File: config.mk
export PLATFORM = ihp-sg13g2
export DESIGN_NAME = instr_fetch_flat
export DESIGN_NICKNAME = d
export VERILOG_FILES = /design/src/rtl/mips_pkg.sv /design/src/rtl/instr_fetch_if.sv /design/src/rtl/imem_array.sv /design/src/rtl/instr_fetch.sv /design/src/flat_wrapper.sv
export SDC_FILE = /design/constraint.sdc
export NUM_CORES = 1
export LEC_CHECK = 0
export BUFFER_PORTS_ARGS = -buffer_cell sg13g2_buf_2
export CAP_MARGIN = 30
export CORE_AREA = 18 18 536 539
export CTS_BUF_LIST = sg13g2_buf_2
export DETAILED_ROUTE_END_ITERATION = 10
export DIE_AREA = 0 0 554 557
export GPL_TIMING_DRIVEN = 0
export SLEW_MARGIN = 20
export SYNTH_ARGS = -nofsm -noshare
export SYNTH_HDL_FRONTEND = slang
export SYNTH_SLANG_ARGS = --single-unit
File: constraint.sdc
create_clock -name clock -period 3.15 [get_ports clock]
set_input_delay 0.63 -clock clock [delete_from_list [all_inputs] [get_ports clock]]
set_output_delay 0.63 -clock clock [all_outputs]
set_load 0.01 [all_outputs]
File: src/rtl/mips_pkg.sv
// Shared types and constants for the mips32 front end: fetch FSM states,
// datapath word/address widths, default instruction memory depth.
package mips_pkg;

  localparam int WORD_W     = 32;
  localparam int ADDR_W     = 18;
  localparam int IMEM_DEPTH = 28;

  localparam logic [WORD_W-1:0] NOP = 32'h0000_0000;

  typedef enum logic [1:0] {
    IDLE = 2'd0,
    RUN  = 2'd1,
    DONE = 2'd2
  } fetch_state_t;

endpackage

File: src/rtl/instr_fetch_if.sv
// Program-load, instruction-delivery and redirect signals between the fetch
// stage and its neighbours. master = fetch stage, slave = loader/datapath.
interface instr_fetch_if #(
  parameter int AW = mips_pkg::ADDR_W
);
  import mips_pkg::*;

  logic              load_valid;
  logic [WORD_W-1:0] load_data;
  logic              load_ready;

  logic [WORD_W-1:0] instr;
  logic [AW-1:0]     pc;
  logic              instr_valid;
  logic              instr_ready;

  logic              redirect_valid;
  logic [AW-1:0]     redirect_target;

  modport master (
    input  load_valid, load_data, instr_ready, redirect_valid, redirect_target,
    output load_ready, instr, pc, instr_valid
  );

  modport slave (
    output load_valid, load_data, instr_ready, redirect_valid, redirect_target,
    input  load_ready, instr, pc, instr_valid
  );

endinterface

File: src/rtl/imem_array.sv
// DEPTH x WORD_W program store: one synchronous write port, one
// asynchronous read port. Reads past DEPTH return NOP.
module imem_array
  import mips_pkg::*;
#(
  parameter int DEPTH  = IMEM_DEPTH,
  parameter int WORD_W = mips_pkg::WORD_W
) (
  input  logic                     clock,
  input  logic                     we,
  input  logic [$clog2(DEPTH)-1:0] waddr,
  input  logic [WORD_W-1:0]        wdata,
  input  logic [$clog2(DEPTH)-1:0] raddr,
  output logic [WORD_W-1:0]        rdata
);

  localparam int AIW = $clog2(DEPTH);

  logic [WORD_W-1:0] mem [DEPTH];

  // write port; contents are never cleared, the fetch stage's word count
  // decides which entries are live
  always_ff @(posedge clock) begin
    if (we) mem[waddr] <= wdata;
  end

  assign rdata = ({1'b0, raddr} < (AIW+1)'(DEPTH)) ? mem[raddr] : WORD_W'(NOP);

endmodule

File: src/rtl/instr_fetch.sv
// Instruction fetch stage ahead of the mips32 datapath. Loads a program in
// IDLE, then streams it out one instruction per handshake, following
// branch/jump redirects, and reports done when the PC runs off the end.
// Optional build macro INSTR_FETCH_ALIGN_CHECK_EN: a redirect with
// target[1:0] != 0 raises fault and ends the run; without it the low bits
// are dropped and fault stays 0.
module instr_fetch
  import mips_pkg::*;
#(
  parameter int DEPTH = IMEM_DEPTH,
  parameter int AW    = ADDR_W
) (
  input  logic          clock,
  input  logic          reset,
  input  logic          start,
  output logic          busy,
  output logic          done,
  output logic          fault,
  instr_fetch_if.master bus
);

  localparam int AIW = $clog2(DEPTH);
  localparam int CW  = $clog2(DEPTH + 1);

  fetch_state_t      state;
  logic [CW-1:0]     count;
  logic [AW-1:0]     pc_next;
  logic [WORD_W-1:0] instr_r;
  logic [AW-1:0]     pc_r;
  logic              vld_r;

  logic              load_fire;
  logic              fetch_ok;
  logic              nonempty;
  logic [AW:0]       end_addr;
  logic [AIW-1:0]    raddr;
  logic [WORD_W-1:0] rdata;
  logic [WORD_W-1:0] word0;

  assign bus.load_ready  = (state == IDLE) && (count < CW'(DEPTH));
  assign bus.instr       = instr_r;
  assign bus.pc          = pc_r;
  assign bus.instr_valid = vld_r;
  assign busy            = (state == RUN);

  assign load_fire = bus.load_valid && bus.load_ready;

  // byte address one past the last loaded word
  assign end_addr = (AW+1)'({count, 2'b00});
  assign fetch_ok = {1'b0, pc_next} < end_addr;

  // outside RUN the read port sits on word 0 so a start can issue it at once
  assign raddr = (state == RUN) ? pc_next[AIW+1:2] : '0;

  // a word loaded in the start cycle into an empty memory is word 0 itself
  assign word0    = (load_fire && count == '0) ? bus.load_data : rdata;
  assign nonempty = (count != '0) || load_fire;

`ifndef INSTR_FETCH_ALIGN_CHECK_EN
  logic unused_tgt_lsb;
  assign unused_tgt_lsb = ^bus.redirect_target[1:0];
`endif

  imem_array #(
    .DEPTH  (DEPTH),
    .WORD_W (WORD_W)
  ) u_imem (
    .clock (clock),
    .we    (load_fire),
    .waddr (count[AIW-1:0]),
    .wdata (bus.load_data),
    .raddr (raddr),
    .rdata (rdata)
  );

  // fetch FSM: load/start in IDLE, stream + redirect in RUN, restart from DONE
  always_ff @(posedge clock) begin
    if (reset) begin
      state   <= IDLE;
      count   <= '0;
      pc_next <= '0;
      instr_r <= NOP;
      pc_r    <= '0;
      vld_r   <= 1'b0;
      done    <= 1'b0;
      fault   <= 1'b0;
    end else begin
      case (state)
        IDLE: begin
          if (load_fire) count <= count + CW'(1);
          if (start) begin
            fault <= 1'b0;
            if (nonempty) begin
              state   <= RUN;
              instr_r <= word0;
              pc_r    <= '0;
              vld_r   <= 1'b1;
              pc_next <= AW'(4);
            end else begin
              state <= DONE;
              done  <= 1'b1;
            end
          end
        end

        RUN: begin
          if (bus.redirect_valid) begin
            // flush; a handshake in this cycle counts as consumed
            vld_r   <= 1'b0;
            pc_next <= {bus.redirect_target[AW-1:2], 2'b00};
`ifdef INSTR_FETCH_ALIGN_CHECK_EN
            if (bus.redirect_target[1:0] != 2'b00) begin
              fault <= 1'b1;
              done  <= 1'b1;
              state <= DONE;
            end
`endif
          end else if (!vld_r || bus.instr_ready) begin
            if (fetch_ok) begin
              instr_r <= rdata;
              pc_r    <= pc_next;
              vld_r   <= 1'b1;
              pc_next <= pc_next + AW'(4);
            end else begin
              vld_r <= 1'b0;
              done  <= 1'b1;
              state <= DONE;
            end
          end
        end

        DONE: begin
          if (start) begin
            fault <= 1'b0;
            if (count != '0) begin
              done    <= 1'b0;
              state   <= RUN;
              instr_r <= word0;
              pc_r    <= '0;
              vld_r   <= 1'b1;
              pc_next <= AW'(4);
            end
          end
        end

        default: state <= IDLE;
      endcase
    end
  end

endmodule
File: src/flat_wrapper.sv
// flat-port wrapper written by rule: the top's interface ports become plain ports
module instr_fetch_flat import mips_pkg::*;
#(
  parameter int DEPTH = IMEM_DEPTH,
  parameter int AW    = ADDR_W
)
  (clock, reset, start, busy, done, fault, bus_load_valid, bus_load_data, bus_instr_ready, bus_redirect_valid, bus_redirect_target, bus_load_ready, bus_instr, bus_pc, bus_instr_valid);
  instr_fetch_if #(.AW(AW)) bus_i ();
  input  logic clock;
  input  logic reset;
  input  logic start;
  output logic busy;
  output logic done;
  output logic fault;
  input wire logic [$bits(bus_i.load_valid)-1:0] bus_load_valid;
  input wire logic [$bits(bus_i.load_data)-1:0] bus_load_data;
  input wire logic [$bits(bus_i.instr_ready)-1:0] bus_instr_ready;
  input wire logic [$bits(bus_i.redirect_valid)-1:0] bus_redirect_valid;
  input wire logic [$bits(bus_i.redirect_target)-1:0] bus_redirect_target;
  output wire logic [$bits(bus_i.load_ready)-1:0] bus_load_ready;
  output wire logic [$bits(bus_i.instr)-1:0] bus_instr;
  output wire logic [$bits(bus_i.pc)-1:0] bus_pc;
  output wire logic [$bits(bus_i.instr_valid)-1:0] bus_instr_valid;
  assign bus_i.load_valid = bus_load_valid;
  assign bus_i.load_data = bus_load_data;
  assign bus_i.instr_ready = bus_instr_ready;
  assign bus_i.redirect_valid = bus_redirect_valid;
  assign bus_i.redirect_target = bus_redirect_target;
  assign bus_load_ready = bus_i.load_ready;
  assign bus_instr = bus_i.instr;
  assign bus_pc = bus_i.pc;
  assign bus_instr_valid = bus_i.instr_valid;
  instr_fetch #(.DEPTH(DEPTH), .AW(AW)) u_core (.clock(clock), .reset(reset), .start(start), .busy(busy), .done(done), .fault(fault), .bus(bus_i));
endmodule
Word-level counts from Yosys, hierarchy flattened
Memories as Yosys holds them, arrays and structs flattened.
Index checks and enable logic that the tools add are counted.
{"block": "totals", "register_bits": 77, "latchBits": 0, "mem_bits_rw": 896, "romBits": 0, "inputBits": 56, "out_inout_bits": 55, "word_cells": 95, "mem_count": 1}
{"block": "classes", "add_sub_neg": 2, "n_mul": 0, "div": 0, "order_cmp": 3, "eq_ne": 13, "shifts": 0, "mux": 53, "n_bitwise": 0, "n_reduce_logical": 16}
{"name": "u_core.u_imem.mem", "depth": 28, "word_bits": 32, "rd": 1, "rd_ports_with_merged_regs": 0, "wr": 1, "line": "imem_array.sv:19", "source": "logic [WORD_W-1:0] mem [DEPTH];"}
{"op": "$mux W32", "n": 9}
{"op": "$mux W18", "n": 14}
{"op": "$pmux W18 S3", "n": 2}
{"op": "$pmux W32 S3", "n": 1}
{"op": "$add A18 B3 Y18 const B", "n": 1}
{"op": "$lt A18 B7 Y1", "n": 1}
{"op": "$mux W1", "n": 16}
{"op": "$reduce_and A8 Y1", "n": 2}
{"op": "$mux W2", "n": 7}
{"op": "$reduce_and A6 Y1", "n": 2}
{"op": "$lt A5 B5 Y1 const B", "n": 2}
{"op": "$ne A2 B2 Y1 const B", "n": 5}
{"op": "$ne A2 B1 Y1 const B", "n": 4}
{"op": "$reduce_and A7 Y1", "n": 1}
{"op": "$ne A3 B1 Y1 const B", "n": 2}
{"op": "$pmux W1 S3", "n": 2}
{"op": "$pmux W2 S3", "n": 1}
{"op": "$add A5 B1 Y5 const B", "n": 1}
{"op": "$logic_not A5 Y1", "n": 1}
{"op": "$mux W5", "n": 1}
{"op": "$reduce_bool A5 Y1", "n": 1}
{"op": "$logic_and A1 B1 Y1", "n": 3}
{"op": "$reduce_bool A3 Y1", "n": 1}
{"op": "$eq A2 B1 Y1 const B", "n": 1}
{"op": "5 further kinds", "n": 6}

Logic depth before layout (Yosys ltp)
Gate-level depths: netlist of the first run.
{"block": "depth", "ltp_word": 8, "depth_mapped": 13, "ltp_nobuf": 8}

Hierarchy
A second synthesis of the first run with hierarchy kept.
{"block": "hier_totals", "hier_cells": 3152, "area_unflattened_um2": 86997.2}
{"mod": "imem_array", "n_inst": 1, "cells_each": 2704, "area_per_inst_um2": 79485.7, "seq_area_each_um2": 43894.0}
{"mod": "instr_fetch", "n_inst": 1, "cells_each": 448, "area_per_inst_um2": 7511.5, "seq_area_each_um2": 3576.2}

Worst setup path after synthesis of the first run
Ideal clock, no wire load.
{"block": "synth_timing", "kind": "input -> register", "start": "input bus_load_valid", "end": "memory u_core.u_imem.mem[5][10]", "setup_ps": 122, "t_arrival_ps": 1633, "required_ps": 3028, "setup_slack_ps": 1395, "stages": 9, "n_path_buf": 4, "cell_sequence": "nor2b_2 > and3_1 > buf_4 > nand3_1 > buf_4 > nor4_1 > buf_2 > buf_8 > mux2_1"}
{"block": "synth_between", "elab_chain_len": 3}
{"element": "start, declared", "line": "flat_wrapper.sv:15", "source": "input wire logic [$bits(bus_i.load_valid)-1:0] bus_load_valid;"}
{"element": "$logic_and A1 B1 Y1", "line": "instr_fetch.sv:46", "source": "assign load_fire = bus.load_valid && bus.load_ready;"}
{"element": "$mux W1", "line": "imem_array.sv:24", "source": "if (we) mem[waddr] <= wdata;"}
{"element": "$mux W1 (not written as such)", "line": "imem_array.sv:24"}
{"element": "end, declared", "line": "imem_array.sv:19"}
No other way between the ends.

Worst setup path in the final report of the first run
{"block": "layout_timing", "start": "register u_core.state[1]", "end": "register u_core.instr_r[25] (netlist: u_core.bus.instr[25])"}
{"block": "layout_between", "elab_chain_len": 8, "word_cells_on_any_way": 29, "cone_classes": "order compare (1); eq/ne (9); mux (11); reduce/logical (7); memory (1)"}
{"element": "start, declared", "line": "instr_fetch.sv:25", "source": "fetch_state_t state;"}
{"element": "start signal, assigned", "line": "instr_fetch.sv:79", "source": "state <= IDLE;"}
{"element": "start signal, assigned", "line": "instr_fetch.sv:94", "source": "state <= RUN;"}
{"element": "start signal, assigned", "line": "instr_fetch.sv:100", "source": "state <= DONE;"}
{"element": "$eq A2 B1 Y1 or $logic_not A2 Y1 (tied branches)", "line": "instr_fetch.sv:53, instr_fetch.sv:88, instr_fetch.sv:40"}
{"element": "$mux W5 or $logic_and A1 B1 Y1 (tied branches)", "line": "instr_fetch.sv:53, instr_fetch.sv:40"}
{"element": "$mem_v2 Z28 W32 (tied with other cells)"}
{"element": "$mux W32 or $logic_and A1 B1 Y1 (tied branches)", "line": "imem_array.sv:27, instr_fetch.sv:56"}
{"element": "$mux W32 (on tied branches)", "line": "instr_fetch.sv:56, instr_fetch.sv:119"}
{"element": "$mux W32 (on tied branches)", "line": "instr_fetch.sv:135, instr_fetch.sv:93, instr_fetch.sv:118"}
{"element": "$mux W32 (on tied branches)", "line": "instr_fetch.sv:133, instr_fetch.sv:91, instr_fetch.sv:107"}
{"element": "$pmux W32 S3", "line": "instr_fetch.sv:88", "source": "case (state)"}
{"element": "end signal, assigned", "line": "instr_fetch.sv:95", "source": "instr_r <= word0;"}
{"element": "end signal, assigned", "line": "instr_fetch.sv:120", "source": "instr_r <= rdata;"}
{"element": "end signal, assigned", "line": "instr_fetch.sv:138", "source": "instr_r <= word0;"}
{"element": "end, declared", "line": "instr_fetch.sv:28", "source": "logic [WORD_W-1:0] instr_r;"}
Several ways; a longest one is shown, not always the timed one. The select of a mux whose other input is x is not followed.
A chain may end at the register's enable or synchronous reset.

==> key figures, run 1 <==
Outcome
  – Status: complete, but fails checks
  – Failing checks: max-fanout violations, negative setup slack

Setup path
  – Critical R2R Launch: u_core.state[1]
  – CP Max Fanout: 8
  – Crit Path Category: reg -> reg
  – Worst EP required: 3.82 ns
  – Worst R2R Setup Slack: -0.07 ns
  – CP arrival: 3.89 ns
  – R2R cell count: 14
  – CP Capture Type: register
  – R2r endpoint: u_core.bus.instr[25]
  – CP startpoint kind: register

Clock tree
  – Clk pin slew, worst setup/hold paths: 0.06 ns
  – Clk buf depth: 4
  – H-tree depth: 6
  – Setup Buffers After CTS: 0
  – CTS tree: done
  – Num CTS Buffers: 307
  – Root Buffer: buf_2
  – Sink Count: 969
  – Clock Latency Late Sink: 0.87 ns

Synth
  – Synth top area cells: dfrbpq_1, mux2_1, a21oi_1
  – Syn Area/Cell: 22.14 µm²
  – Post-synth top area share: 55.54%
  – Seq/Total Area, Yosys: 55.54%
  – Largest area contributor in the netlist: dfrbpq_1
  – Ys Warns: 1
  – FF+latch count, synth: 969
  – Netlist cell types: 41
  – Synth Instances: 3861
  – Post-Syn Area: 85480 µm²

Timing
  – Max_slew headroom: 70.64%
  – Slew @ Worst Pin: 0.7363 ns
  – Clock skew: 0.06415 ns
  – Max-fanout violation count: 1
  – Crit path time final: 3.220 ns
  – Hold WS: 0.1486 ns
  – Unrepaired setup endpoints after global routing: false
  – Final WS setup: -0.06957 ns
  – TNS Setup: -0.06957 ns
  – # setup viols final: 1
  – Tcrit/Tclk final: 102.2%
  – Fin. max-slew vios: 0
  – Fin. Hold Viols: 0
  – Fmax: 310.6 MHz

Pwr
  – Leak Pwr: 10950 nW
  – Pwr Density: 283.9 nW/µm²
  – Final Total Pwr: 28.46 mW
  – Worst vdd ir: 4.417 mV

Global routing
  – Largest net degree at the start of global routing: 17
  – GR Util Metal2: 23.87%
  – GR peak layer: Metal2
  – Metal4 usage: 2.444%
  – Metal3 Resource Use GR: 20.55%
  – First-pass GRT wire length: 381400 µm
  – Overflow after GRT: 0
  – Initial antenna violation count: 2
  – Number of global-route vias before repair: 37.64k
  – All-Layer GR Usage: 11.80%

Floorplan
  – FP Rows: 137
  – Initial Utilization: 31.90%
  – Core ar.: 268000 µm²
  – Die H: 557 µm
  – Die width: 554 µm
  – Die area: 308600 µm²
  – Tapcells: 0
  – I/O Pins: 111

Finish
  – Layout Nets: 5686
  – P&R area growth vs syn: 17.27%
  – Layout cell share with drive strength beyond 1: 13.30%
  – Util after Layout: 37.41%
  – Ant. Diodes: 0
  – FILL cells: 16.54k

Routing
  – Metal4 WL post-DR: 29880 µm
  – Routed via count: 38.27k
  – Starting DRT DRC Count: 3443
  – Metal3 wire length: 137100 µm
  – DRT Pass-1 Iters: 5
  – DRC violation count after routing: 0
  – Antenna-violating nets left: 0
  – Final wirelength: 291400 µm
  – Vias per cell: 6.654
  – Metal2 Wirelength: 118700 µm
  – WL/cell: 50.67 µm

Min path
  – HP Class: in -> reg
  – Hold EP: u_core.u_imem.mem[6][25]
  – Hold Crit Start: bus_load_data[25]
  – Hold path depth: 3

Placement
  – Final GP Congestion: 0.5735
  – Quantity of I/O buffers inserted on ports: 81
  – Final HPWL DP: 232500 µm
  – Post-Place Worst Slack: -0.7029 ns

Run
  – Maxcap violations: 0
-- routing by layer --
metal / share of wire [%] / vias up
Metal2: 41 / 18460
Metal4: 10 / 254
Metal5: 1.9 / -
Metal3: 47 / 2287
Metal1: - / 17270
-- stage by stage --
| stage | area, µm² | instances |
|---|---|---|
| 2_1_floorplan | 92520 | 4831 |
| 3_3_place_gp | 93250 | 4912 |
| 3_5_place_dp | 95910 | 5278 |
| 4_1_cts | 99680 | 5718 |
| 5_1_grt | 100200 | 5751 |
| 6_report | 100200 | 5751 |
-- Yosys cell counts, drive strengths merged --
library cell and number:
mux2 1080, or4 13, a21o 28, nand3b 28
buf 462, and4 2, tiehi 1, inv 58
xnor2 5, dfrbpq 969, mux4 15, nand4 4
nor2 67, a221oi 129, or3 4, nand3 53
a22oi 134, and3 7, a21oi 228, nor2b 33
nor3 22, and2 61, o21ai 223, nor4 8
tielo 1, nand2 122, or2 26, nand2b 78
-- cell families (layout without fill, tap and decap cells) --
family                 after synthesis  in the layout  share of synthesized area, %
AO/OA/AOI/OAI                      742            742                         9.101
XOR/XNOR                             5              5                       0.08491
buffers and inverters              520           1440                         6.069
flip-flops                         969            969                         55.54
multiplexers                      1095           1095                         23.60
other                                2            972                       0.01698
AND/OR/NAND/NOR                    528            528                         5.594
-- registers in the layout (all words and copies together), names as in the netlist --
register and cells:
u_core.bus.instr 32, u_core.bus.instr_valid 1, u_core.bus.pc 16, u_core.count 5, u_core.done 1, u_core.pc_next 16
u_core.state 2, u_core.u_imem.mem 896
-- worst max-delay path: stages, from the launching register on --
cell and delay [ns]:
dfrbpq_1 0.20, buf_8 0.09, buf_4 0.09, buf_1 0.22
nand3b_1 0.13, buf_4 0.12, buf_1 0.37, buf_4 0.27
buf_2 0.26, buf_2 0.24, buf_1 0.31, a221oi_1 0.10
o21ai_1 0.20, nand3b_1 0.29, a21oi_1 0.15
-- layout by cell type, fill, tap and decap left out, types with 122 or more instances in the layout --
master	n
dfrbpq_1	969
a21oi_1	227
inv_1	142
o21ai_1	223
mux2_1	1080
tiehi	969
a221oi_1	129
buf_1	511
a22oi_1	134
buf_2	609
nand2_1	122
-- layout make-up --
cell class / count / area [µm²] / share of cell area, %
buffer: 462 / 4863 / 4.851
clock buffer: 337 / 3057 / 3.050
clock inverter: 93 / 520.7 / 0.5195
inverter: 58 / 324.8 / 0.3240
multi-input combinational: 2370 / 32800 / 32.73
sequential: 969 / 47470 / 47.36
tie: 972 / 7054 / 7.037
timing repair buffer: 490 / 4146 / 4.136
-- how the worst max path moves through the flow --
stage | depth (start not counted) | to | from
5_1_grt | 9 | busy | u_core.state[1]
4_1_cts | 14 | u_core.bus.instr[25] | u_core.state[1]
6_report | 14 | u_core.bus.instr[25] | u_core.state[1]
3_3_place_gp | 9 | u_core.bus.instr[1] | u_core.pc_next[3]
2_1_floorplan | 9 | u_core.u_imem.mem[5][10] | bus_load_valid
3_5_place_dp | 14 | u_core.bus.instr[26] | u_core.pc_next[3]
-- power by group --
group / switching [mW] / internal, mW
clock network: 3.45 / 2.20
logic: 2.66 / 1.77
registers: 0.431 / 17.9
-- what timing repair did --
action                                 4_1_cts  5_1_grt
hold buffers                                10       33
setup endpoints to repair                   29       27
resized for setup                           14       13
endpoints found under the hold margin       10       63
pin swaps                                    0        0
(Power assumes the default switching activity.)
==> run 2: changes to the inputs <==
- CTS_BUF_LIST: sg13g2_buf_2 -> default
==> run 2 against run 1 <==
  * The flow still finishes with violations (max-fanout violations, negative setup slack)
  * Largest cell class unchanged
  * Worst setup slack better by 0.061 ns
  * Highest routed layer unchanged
  * Count of clock-buffer cells in the layout is 159 lower
  * Via count is 2.1% lower
==> key figures, run 2 (synthesized netlist as in run 1, its figures left out) <==
Clock tree
  – Clk buf depth: 4 (unchanged)
  – Root Buffer: buf_16
  – Clock Latency Late Sink: 0.42 ns (-0.45 ns)
  – Num CTS Buffers: 171 (-44%)
  – Sink Count: 969 (unchanged)
  – H-tree depth: 5 (-1)
  – Clk pin slew, worst setup/hold paths: 0.03 ns (-0.03 ns)
  – CTS tree: done
  – Setup Buffers After CTS: 0 (unchanged)

Floorplan
  – FP Rows: 137 (unchanged)
  – I/O Pins: 111 (unchanged)
  – Initial Utilization: 31.90% (unchanged)
  – Die width: 554 µm (unchanged)
  – Die area: 308600 µm² (unchanged)
  – Core ar.: 268000 µm² (unchanged)
  – Die H: 557 µm (unchanged)
  – Tapcells: 0 (unchanged)

Global routing
  – Largest net degree at the start of global routing: 17 (unchanged)
  – Overflow after GRT: 0 (unchanged)
  – First-pass GRT wire length: 377900 µm (-0.90%)
  – Initial antenna violation count: 1 (-1)
  – Number of global-route vias before repair: 36.75k (-2.4%)
  – All-Layer GR Usage: 11.74% (-0.061 points)

Timing
  – Max_slew headroom: 70.19% (-0.44 points)
  – Clock skew: 0.01931 ns (-0.04484 ns)
  – Max-fanout violation count: 2 (+1)
  – Unrepaired setup endpoints after global routing: false
  – Crit path time final: 3.158 ns (-0.06114 ns)
  – Fin. Hold Viols: 0 (unchanged)
  – Fmax: 316.6 MHz (+1.9%)
  – Tcrit/Tclk final: 100.3% (-1.9 points)
  – TNS Setup: -0.008432 ns (+0.06114 ns)
  – Hold WS: 0.2697 ns (+0.1211 ns)
  – # setup viols final: 1 (unchanged)
  – Fin. max-slew vios: 0 (unchanged)
  – Final WS setup: -0.008432 ns (+0.06114 ns)
  – Slew @ Worst Pin: 0.7474 ns (+0.01108 ns)

Routing
  – Antenna-violating nets left: 0 (unchanged)
  – DRC violation count after routing: 0 (unchanged)
  – Final wirelength: 288900 µm (-0.84%)
  – Routed via count: 37.46k (-2.1%)
  – Starting DRT DRC Count: 3651 (+6.0%)
  – Vias per cell: 6.863 (+3.1%)
  – DRT Pass-1 Iters: 8 (+3)
  – WL/cell: 52.94 µm (+4.5%)

Placement
  – Post-Place Worst Slack: -0.7029 ns (unchanged)
  – Placed cell area: 95910 µm² (unchanged)
  – Final HPWL DP: 232500 µm (unchanged)
  – Quantity of I/O buffers inserted on ports: 81 (unchanged)
  – Final GP Congestion: 0.5735 (unchanged)

Min path
  – HP Class: reg -> reg

Finish
  – Multi-input logic area: 32800 µm² (unchanged)
  – Max reg flops: 896 (unchanged)
  – Most frequent cells in the layout: mux2_1, dfrbpq_1, tiehi
  – Most flops, register: u_core.u_imem.mem
  – Most common cell after layout, fill and taps aside: mux2_1
  – Layout cell share with drive strength beyond 1: 10.98% (-2.3 points)
  – Final Cell Area: 104000 µm² (+3.8%)
  – Layout Nets: 5507 (-3.1%)
  – FILL cells: 16.02k (-3.2%)
  – P&R area growth vs syn: 21.73%
  – Register area: 47470 µm² (unchanged)

Pwr
  – Leak Pwr: 10920 nW (-0.28%)
  – Pwr Density: 338.9 nW/µm² (+19%)
  – Worst vdd ir: 7.877 mV (+78%)

Setup path
  – Top delay family on crit path: buffers and inverters
  – CP startpoint kind: register
  – CP cell instances: buf_8, buf_4, buf_1, nand3b_1, buf_4, buf_1, buf_4, buf_2, buf_2, buf_1, a221oi_1, o21ai_1, nand3b_1, a21oi_1
  – Worst path bufs/invs: 9 (unchanged)
  – CP Max Fanout: 8 (unchanged)
  – Worst EP required: 3.42 ns (-0.40 ns)
  – CP arrival: 3.43 ns (-0.46 ns)
  – CP Capture Type: register
  – Max stage delay on crit path: 0.37 ns (about the same)
  – CP max stage cell: buf_1
  – Crit Path Category: reg -> reg

Outcome
  – Status: complete, but fails checks
  – Failing checks: max-fanout violations, negative setup slack

Run
  – Maxcap violations: 0 (unchanged)
run 2: cell count changes in the layout (fill, tap and decap cells not counted), sizes merged:
cell,delta
dlygate4sd3,-43
antennanp,+1
inv,-92
buf,-159
run 2: metal layers:
metal / track usage [%] / vias to the layer above / wire length, µm
Metal5: 0.7975 / - / 6677
Metal4: 2.493 / 260 / 30050
Metal3: 20.17 / 2224 / 134500
Metal2: 23.90 / 18080 / 117700
Metal1: - / 16900 / -
run 2: worst reg2reg max path, stage delays in order, from the launching register on:
cell	delay (ns)
dfrbpq_1	0.18
buf_8	0.09
buf_4	0.09
buf_1	0.20
nand3b_1	0.13
buf_4	0.12
buf_1	0.37
buf_4	0.28
buf_2	0.27
buf_2	0.24
buf_1	0.30
a221oi_1	0.10
o21ai_1	0.20
nand3b_1	0.27
a21oi_1	0.16
run 2: repair_timing:
action | 4_1_cts | 5_1_grt
hold endpoints to repair | 0 | 0
hold buffers | 0 | 0
gates resized for setup | 14 | 13
endpoints found under the setup margin | 27 | 25
gates cloned | 0 | 0
pin swaps | 0 | 0
run 2: layout make-up:
type / instances / share of cell area [%]
diodes: 1 / 0.005231
plain buffers: 462 / 4.673
clock buffers: 178 / 7.760
clock inverters: 1 / 0.005231
inverters: 58 / 0.3121
multi-input cells: 2370 / 31.53
flip-flops and latches: 969 / 45.62
tie cells: 972 / 6.780
repair buffers: 447 / 3.313
run 2: worst paths after layout:
kind,from,to,slack (ns),cells after the start
worst max-delay path,u_core.state[1],u_core.bus.instr[25],-0.008,14
worst min-delay path,u_core.bus.pc[9],u_core.bus.pc[9],0.27,1
worst min register to register,u_core.bus.pc[9],u_core.bus.pc[9],0.27,1
worst max register to register,u_core.state[1],u_core.bus.instr[25],-0.008,14
run 2: power breakdown:
group / switching, mW / internal (mW) / total [mW]
clock network: 4.12 / 8.23 / 12.4
registers: 0.429 / 18.1 / 18.5
logic: 2.64 / 1.74 / 4.38
run 2: stage by stage:
| stage | std cells | power [mW] | utilization, % |
|---|---|---|---|
| floorplan | 4831 | 20.97 | - |
| global placement | 4912 | 22.47 | 34.80 |
| detailed placement | 5278 | 22.84 | 35.79 |
| CTS | 5457 | 34.99 | 38.82 |
| global route | 5457 | 35.86 | 38.83 |
| finish | 5458 | 35.26 | 38.83 |
==> run 3: changes to the inputs <==
- GPL_TIMING_DRIVEN: 0 -> default
==> run 3 against run 2 <==
  * The run ends with max-fanout violations unresolved
  * Clock skew down 0.0016 ns
  * Sequential power barely moved
  * Routed wire length fell by 30%
  * Count of clock-buffer cells in the layout is the same
==> key figures, run 3 (synthesized netlist as in run 1, its figures left out) <==
Setup path
  – Top delay family on crit path: buffers and inverters
  – Crit Path Category: reg -> reg
  – CP cell instances: buf_1, buf_1, nand3b_1, buf_2, buf_1, o21ai_1, o21ai_1, o21ai_1, nand3b_1, a21oi_1
  – CP max stage cell: nand3b_1
  – Worst path bufs/invs: 4 (-5)
  – CP Capture Type: register
  – CP startpoint kind: register
  – Max stage delay on crit path: 0.58 ns (+0.21 ns)
  – Worst EP required: 3.43 ns (about the same)
  – CP Max Fanout: 8 (unchanged)
  – CP arrival: 2.82 ns (-0.61 ns)

Pwr
  – Worst vdd ir: 16.81 mV (+110%)
  – Leak Pwr: 11050 nW (+1.2%)
  – Pwr Density: 338.0 nW/µm² (-0.25%)
  – Final Total Pwr: 34.22 mW (-2.9%)

Finish
  – P&R area growth vs syn: 18.45%
  – Max reg flops: 896 (unchanged)
  – Most common cell after layout, fill and taps aside: mux2_1
  – Non-filler cells, final: 5227 (-4.2%)
  – Final Cell Area: 101200 µm² (-2.7%)
  – Most frequent cells in the layout: mux2_1, dfrbpq_1, tiehi
  – Layout Nets: 5276 (-4.2%)
  – Most flops, register: u_core.u_imem.mem
  – Layout cell share with drive strength beyond 1: 7.845% (-3.1 points)
  – Util after Layout: 37.78% (-1.0 points)

Clock tree
  – Root Buffer: buf_16
  – H-tree depth: 5 (unchanged)
  – Sink Count: 969 (unchanged)
  – CTS tree: done
  – CTS Hold Buffers Added: 0 (unchanged)
  – Clk buf depth: 4 (unchanged)
  – Clock Latency Late Sink: 0.41 ns (about the same)
  – Setup Buffers After CTS: 0 (unchanged)
  – Num CTS Buffers: 171 (unchanged)
  – Clk pin slew, worst setup/hold paths: 0.02 ns (about the same)
  – CTS resizes: 0 (-14)

Placement
  – Post-Place Worst Slack: 0.3877 ns (+1.091 ns)
  – Final GP Congestion: 0.4771 (-17%)
  – Quantity of I/O buffers inserted on ports: 105 (+30%)
  – Placed cell area: 93160 µm² (-2.9%)
  – Final HPWL DP: 151600 µm (-35%)
  – Placed insts: 5047 (-4.4%)

Global routing
  – All-Layer GR Usage: 8.266% (-3.5 points)
  – Number of global-route vias before repair: 34.28k (-6.7%)
  – Initial antenna violation count: 0 (-1)
  – First-pass GRT wire length: 288700 µm (-24%)
  – Overflow after GRT: 0 (unchanged)
  – Largest net degree at the start of global routing: 17 (unchanged)

Timing
  – Tcrit/Tclk final: 80.59% (-20 points)
  – Crit path time final: 2.539 ns (-0.6199 ns)
  – Max-fanout violation count: 1 (-1)
  – TNS Setup: 0 ns (+0.008432 ns)
  – # setup viols final: 0 (-1)
  – Final WS setup: 0.6114 ns (+0.6199 ns)
  – Max_slew headroom: 59.48% (-11 points)
  – Slew @ Worst Pin: 1.016 ns (+0.2686 ns)
  – Unrepaired setup endpoints after global routing: false
  – Fin. max-slew vios: 0 (unchanged)
  – Hold WS: 0.2684 ns (-0.001255 ns)
  – Clock skew: 0.01766 ns (-0.001649 ns)
  – Fin. Hold Viols: 0 (unchanged)
  – Fmax: 393.9 MHz (+24%)

Routing
  – Vias per cell: 6.338 (-7.6%)
  – Metal2 Wirelength: 94980 µm (-19%)
  – WL/cell: 38.82 µm (-27%)
  – Starting DRT DRC Count: 1751 (-52%)
  – Metal4 WL post-DR: 6947 µm (-77%)
  – Routed via count: 33.13k (-12%)
  – Final wirelength: 202900 µm (-30%)
  – Antenna-violating nets left: 0 (unchanged)
  – Top Metal Used: Metal5
  – DRC violation count after routing: 0 (unchanged)
  – DRT Pass-1 Iters: 5 (-3)
  – Metal3 wire length: 99680 µm (-26%)

Outcome
  – Failing checks: max-fanout violations
  – Status: complete, but fails checks

Floorplan
  – Die H: 557 µm (unchanged)
  – Die width: 554 µm (unchanged)
  – Initial Utilization: 31.90% (unchanged)
  – I/O Pins: 111 (unchanged)
  – Core ar.: 268000 µm² (unchanged)
  – FP Rows: 137 (unchanged)
  – Tapcells: 0 (unchanged)
  – Die area: 308600 µm² (unchanged)

Min path
  – HP Class: reg -> reg

Run
  – Maxcap violations: 0 (unchanged)
run 3: report_power, final:
part / switching [mW] / internal, mW
Sequential: 0.398 / 18.1
Clock: 4.00 / 8.22
Combinational: 1.97 / 1.52
run 3: routing by layer:
metal / track usage [%] / up-vias
Metal1: - / 16380
Metal4: 0.2034 / 58
Metal2: 17.98 / 15780
Metal3: 14.99 / 907
Metal5: 0.09311 / -
run 3: path summary, 6_finish.rpt:
kind                startpoint                    to  slack, ns  depth (start not counted)
max            u_core.state[1]  u_core.bus.instr[25]       0.61                         10
min          u_core.bus.pc[15]     u_core.bus.pc[15]       0.27                          1
max reg2reg    u_core.state[1]  u_core.bus.instr[25]       0.61                         10
min reg2reg  u_core.bus.pc[15]     u_core.bus.pc[15]       0.27                          1
run 3: cell type report:
type	instances	area, µm²
clock inverter	1	5.443
sequential	969	47470
inverter	58	324.8
fill	16170	166700
multi-input combinational	2370	32800
clock buffer	178	8074
antenna	1	5.443
tie	972	7054
timing repair buffer	678	5509
